## src/rtl/subtract_2stage.sv

```systemverilog
// Two-stage pipelined unsigned subtractor with valid/ready on both sides.
// Optional SUBTRACT_2STAGE_CLAMP_EN saturates negative results to zero.
module subtract_2stage #(
  parameter int unsigned WIDTH    = 32,
  parameter int unsigned LO_WIDTH = 16
) (
  input  logic             clock,
  input  logic             reset,
  input  logic             in_valid,
  output logic             in_ready,
  input  logic [WIDTH-1:0] in_1,
  input  logic [WIDTH-1:0] in_2,
  output logic             out_valid,
  input  logic             out_ready,
  output logic [WIDTH:0]   out_diff
);

  localparam int unsigned HI_WIDTH = WIDTH - LO_WIDTH;

  logic                s1_valid;
  logic [LO_WIDTH-1:0] s1_lo_diff;
  logic                s1_lo_borrow;
  logic [HI_WIDTH-1:0] s1_hi_1;
  logic [HI_WIDTH-1:0] s1_hi_2;

  logic                s2_adv_c;
  logic                s1_adv_c;
  logic [LO_WIDTH-1:0] lo_diff_c;
  logic                lo_borrow_c;
  logic [HI_WIDTH:0]   hi_full_c;
  logic [WIDTH:0]      diff_c;

  // Handshake: a stage advances when its downstream slot is free or draining
  always_comb begin
    s2_adv_c = !out_valid || out_ready;
    s1_adv_c = !s1_valid || s2_adv_c;
    in_ready = s1_adv_c;
  end

  // Low half resolved on the raw operands, borrow carried into stage 2
  always_comb begin
    lo_diff_c   = in_1[LO_WIDTH-1:0] - in_2[LO_WIDTH-1:0];
    lo_borrow_c = in_1[LO_WIDTH-1:0] < in_2[LO_WIDTH-1:0];
  end

  // High half consumes the registered borrow; top bit is the full result sign
  always_comb begin
    hi_full_c = {1'b0, s1_hi_1} - {1'b0, s1_hi_2} - {{HI_WIDTH{1'b0}}, s1_lo_borrow};
`ifdef SUBTRACT_2STAGE_CLAMP_EN
    diff_c = hi_full_c[HI_WIDTH] ? '0 : {hi_full_c, s1_lo_diff};
`else
    diff_c = {hi_full_c, s1_lo_diff};
`endif
  end

  // Stage 1 registers
  always_ff @(posedge clock) begin
    if (reset) begin
      s1_valid     <= 1'b0;
      s1_lo_diff   <= '0;
      s1_lo_borrow <= 1'b0;
      s1_hi_1      <= '0;
      s1_hi_2      <= '0;
    end else if (s1_adv_c) begin
      s1_valid <= in_valid;
      if (in_valid) begin
        s1_lo_diff   <= lo_diff_c;
        s1_lo_borrow <= lo_borrow_c;
        s1_hi_1      <= in_1[WIDTH-1:LO_WIDTH];
        s1_hi_2      <= in_2[WIDTH-1:LO_WIDTH];
      end
    end
  end

  // Stage 2 registers drive the outputs directly
  always_ff @(posedge clock) begin
    if (reset) begin
      out_valid <= 1'b0;
      out_diff  <= '0;
    end else if (s2_adv_c) begin
      out_valid <= s1_valid;
      if (s1_valid) begin
        out_diff <= diff_c;
      end
    end
  end

endmodule

```

## config.mk

```make
export PLATFORM = ihp-sg13g2
export DESIGN_NAME = subtract_2stage
export DESIGN_NICKNAME = d
export VERILOG_FILES = /design/src/rtl/subtract_2stage.sv
export SDC_FILE = /design/constraint.sdc
export NUM_CORES = 1
export LEC_CHECK = 0
export BUFFER_PORTS_ARGS = -buffer_cell sg13g2_buf_2
export CAP_MARGIN = 5
export CELL_PAD_IN_SITES_DETAIL_PLACEMENT = 1
export CELL_PAD_IN_SITES_GLOBAL_PLACEMENT = 1
export CORE_MARGIN = 17
export CORE_UTILIZATION = 38
export DETAILED_ROUTE_END_ITERATION = 8
export GPL_TIMING_DRIVEN = 1
export PLACE_DENSITY = 0.78
export SYNTH_ARGS = -nofsm -noshare
export SYNTH_HDL_FRONTEND = slang
export SYNTH_SLANG_ARGS = --single-unit
```

## constraint.sdc

```tcl
create_clock -name clock -period 1.6 [get_ports clock]
set_input_delay 0 -clock clock [delete_from_list [all_inputs] [get_ports clock]]
set_output_delay 0 -clock clock [all_outputs]
set_load 0.01 [all_outputs]
```

# Word-level counts from Yosys, hierarchy flattened
# Cells that the tools add are included.
# totals
ram_bits	0
mem_bits_ro	0
n_memories	0
regBits	84
input_bits	68
latch_bits	0
elab_cells	17
# classes
mul	0
reduce_logical	6
bitwise	0
n_addsub	3
n_eq_ne	0
div	0
magnitude_cmp	1
mux	0
n_shift	0
# ops
operator	count
$sub 16x16->17	1
$sub 17x1->17	1
$lt 16x16->1	1
$sub 16x16->16	1
$reduce_and 2->1	2
$logic_not 1->1	2
$logic_or 1x1->1	2

# Depth between registers and ports, before layout
# depth
depth_word	4
mapped_depth	12
ltp_nobuf	11

# Worst setup path after synthesis
# Ideal clock, no wire load.
# synth_timing
kind	reg-to-reg
from	register s1_hi_1[0]
to	register out_diff[30]
arrival_time_ps	1529
period_less_slack_ps	1658
path_stages_with_launch	12
path_slack_ps	-58
setup_ps	128
path_cell_list	dfrbpq_1 > nand2b_1 > and3_2 > a221oi_1 > or2_2 > a221oi_1 > nor3_1 > nor4_2 > nand3_1 > a21oi_1 > xnor2_1 > a21oi_1
# synth_via
elab_chain_cells	2
# synth_rtl
item	line	rtl
start: declaration	23	logic [HI_WIDTH-1:0] s1_hi_1;
start signal: assignment	69	s1_hi_1 <= in_1[WIDTH-1:LO_WIDTH];
$sub 16x16->17	48	hi_full_c = {1'b0, s1_hi_1} - {1'b0, s1_hi_2} - {{HI_WIDTH{1'b0}}, s1_lo_borrow};
$sub 17x1->17	48	
end signal: assignment	83	out_diff <= diff_c;
end: declaration	15	output logic [WIDTH:0] out_diff
# No other way between the ends.
# A chain may end at the register's enable or synchronous reset.

# Final worst setup path
# layout_timing
from	register s1_hi_1[5]
to	register out_diff[30]
# The elaborated chain is that of the path after synthesis.

==> out/qor.yml <==
switching_share_pct: 20.0
area_growth_pct: 38.5
setup_violations: 10
fin_ws_ns: -0.214
tightest_slew_ns: 0.241
drt_iter0_drc: 312
synth_top_area_cell: "dfrbpq_1"
finalHoldViolations: 0
insertion_delay_ns: 0.30
routedWlPerCell_um: 23.1
p_switching_mw: 1.24
ir_drop_v: 0.0282
final_layout_size_suffix_gt1_share_pct: 17.2
syn_area_per_cell_um2: 14.2
relSlewSlack_pct: 90.4
fin_crit_ns: 1.81
viasPerCell: 5.26
clk_path_buf_depth: 2
drc: 0
synthTopCellsByArea: "dfrbpq_1 (45%), nand2_1 (11%), a21oi_1 (9.7%)"
critPathRequiredTime_ns: 1.77
pre_cts_ws_ns: -0.170
cp-end-kind: "flop"
violations: "fanout limit, setup timing"
dp_hpwl_um: 17500
hp-class: "input pin to flop"
startpoint_type: "flop"
grt_start_max_net_pins: 17
cts_sinks: 84
power_density_mw_per_mm2: 487
grt_pass1_vias: 5504
initial_utilization_pct: 39.2
cts_made_buffers: 17
synthesis.instances: 647
grt_pass1_wl_um: 35700
p_clk_share_pct: 35.7
placementRows: 40
fmax_ghz: 0.551
final_cells: 967
ff2ff_path_depth: 14
ant_nets: 0
syn-cell-area_mm2: 0.00919
grt_usage_pct: 8.49
io_pins: 103
vias: 5086
antenna_found_initial: 0
worstSetupPathType: "flop to flop"
cts_tree: "built"
comb_power_share_pct: 14.7
finalSetupTns_ns: -1.22
totalWireLength_um: 22400
core_mm2: 0.0234
ctsHtreeMaxLevel: 4
dieArea_mm2: 0.0359
die_h_um: 190
hold_depth: 4
post_synth_num_cell_types: 32
ys_seq_area_share_pct: 44.8
slew_violations: 0
nets: 1025
clkSlewWorstSetupHoldPaths_ns: 0.03
p_leak_nw: 640
port_buffers: 102
cp.arrival_ns: 1.98
antenna_cells: 0
p_seq_share_pct: 49.5
yosysWarnings: 1
first_pass_iters: 4
cts_root_buf: "buf_8"
tap_cells: 0
synth_top_area_share_pct: 44.8
synth_seq_cells: 84
finClkSkew_ns: 0.00524
p_int_mw: 4.96
dp_cells: 884
cp_max_fo: 4
drv_fanout: 1
finalCritPeriodShare_pct: 113
status: "complete, but fails checks"
cap_violations: 0
overflow: 0
globalplace.congestion: 0.529
rsz0062_at_grt: "true"
die_w_um: 190
## critical path, stage by stage (launching register included)
cell	delay, ns
dfrbpq_1	0.19
xor2_1	0.14
inv_1	0.06
a221oi_1	0.22
o21ai_1	0.13
a22oi_1	0.10
buf_2	0.12
buf_1	0.08
o21ai_1	0.08
nand3_1	0.09
nand3_1	0.13
buf_2	0.11
a21oi_2	0.07
xnor2_1	0.10
a21oi_1	0.07
## worst paths after layout
check	start	endpoint	slack, ns
min	in_2[15]	s1_lo_borrow	0.02
max	s1_hi_1[5]	out_diff[30]	-0.21
max reg2reg	s1_hi_1[5]	out_diff[30]	-0.21
min reg2reg	s1_lo_diff[8]	out_diff[8]	0.29
## timing repair
item,CTS,global route
pin swaps,25,24
setup buffers,12,9
hold buffers,37,0
resized for setup,15,15
endpoints found under the hold margin,40,0
setup endpoints to repair,10,12
## layer usage
| layer | GRT usage [%] | routed length [um] | vias up |
|---|---|---|---|
| Metal4 | 0.0991 | 507 | 0 |
| Metal3 | 12.2 | 8970 | 81 |
| Metal1 | - | - | 2748 |
| Metal2 | 22.9 | 12900 | 2257 |
| Metal5 | 0 | 0 | - |
## sequential cells by signal, indices dropped and copies added, names as in the netlist
name          cells
s1_valid          1
s1_lo_borrow      1
out_valid         1
s1_lo_diff       16
s1_hi_1          16
s1_hi_2          16
out_diff         33
## kinds of logic (layout without fill, tap and decap cells)
| kind of cell | count (synthesis) | after routing | synth area share [%] |
|---|---|---|---|
| xor gates and xnor gates | 55 | 55 | 8.69 |
| DFF | 84 | 84 | 44.8 |
| and+or+nand+nor | 290 | 290 | 25.7 |
| AOI/OAI and AO/OA | 146 | 146 | 15.3 |
| buffers and inverters | 71 | 308 | 5.49 |
| other | 1 | 84 | 0.0790 |
## synthesized netlist by cell type, drive strengths merged
master  count
nand2     145
and2        6
buf        38
a221oi     11
a21oi      98
nand3b      2
nand2b     24
nor3       19
a21o        4
nor4        2
o21ai      30
a22oi       3
or3         3
and3        1
dfrbpq     84
nand4       7
tiehi       1
or2         3
nor2       47
xnor2      44
inv        33
xor2       11
nor2b      17
nand3      14
## cell usage in the layout, fill, tap and decap left out, types with 6 or more instances in the layout
| master | netlist | final |
|---|---|---|
| and2_1 | 6 | 6 |
| buf_16 | 0 | 16 |
| nand4_1 | 7 | 7 |
| nand3_1 | 14 | 14 |
| nand2b_1 | 24 | 24 |
| dlygate4sd3_1 | 0 | 37 |
| o21ai_1 | 30 | 30 |
| nand2_1 | 144 | 142 |
| nor3_1 | 19 | 14 |
| a221oi_1 | 11 | 11 |
| dfrbpq_2 | 0 | 6 |
| dfrbpq_1 | 84 | 78 |
| tiehi | 1 | 84 |
| buf_2 | 1 | 114 |
| inv_1 | 32 | 43 |
| buf_1 | 32 | 94 |
| nor2_1 | 47 | 43 |
| nor2b_1 | 14 | 14 |
| xnor2_1 | 44 | 44 |
| a21oi_1 | 98 | 93 |
| xor2_1 | 11 | 11 |
## cell type report
class                      instances  area, um^2
clock buffer                      17         749
clock inverter                    12        65.3
fill                            1692       10700
inverter                          33         183
multi-input combinational        491        4650
sequential                        84        4130
tie                               84         610
timing repair buffer             246        2340
## power groups by stage
stage               Clock, mW  Combinational, mW  Sequential (mW)
floorplan                   0              0.506             3.09
global placement            0              0.760             3.09
detailed placement          0              0.794             3.10
CTS                      2.26              0.881             3.07
global route             2.35               1.02             3.08
finish                   2.22              0.913             3.07
## through the flow
stage / util, % / power (mW) / hold WS (ns) / area (um^2)
5_1_grt: 54.3 / 6.45 / 0.0102 / 12700
2_1_floorplan: - / 3.59 / 0.103 / 9800
4_1_cts: 53.9 / 6.22 / 0.00250 / 12600
3_5_place_dp: 47.2 / 3.89 / 0.179 / 11100
3_3_place_gp: 47.2 / 3.85 / 0.173 / 11100
6_report: 54.3 / 6.20 / 0.0196 / 12700
Note: power is estimated with default switching activity, not from simulation.
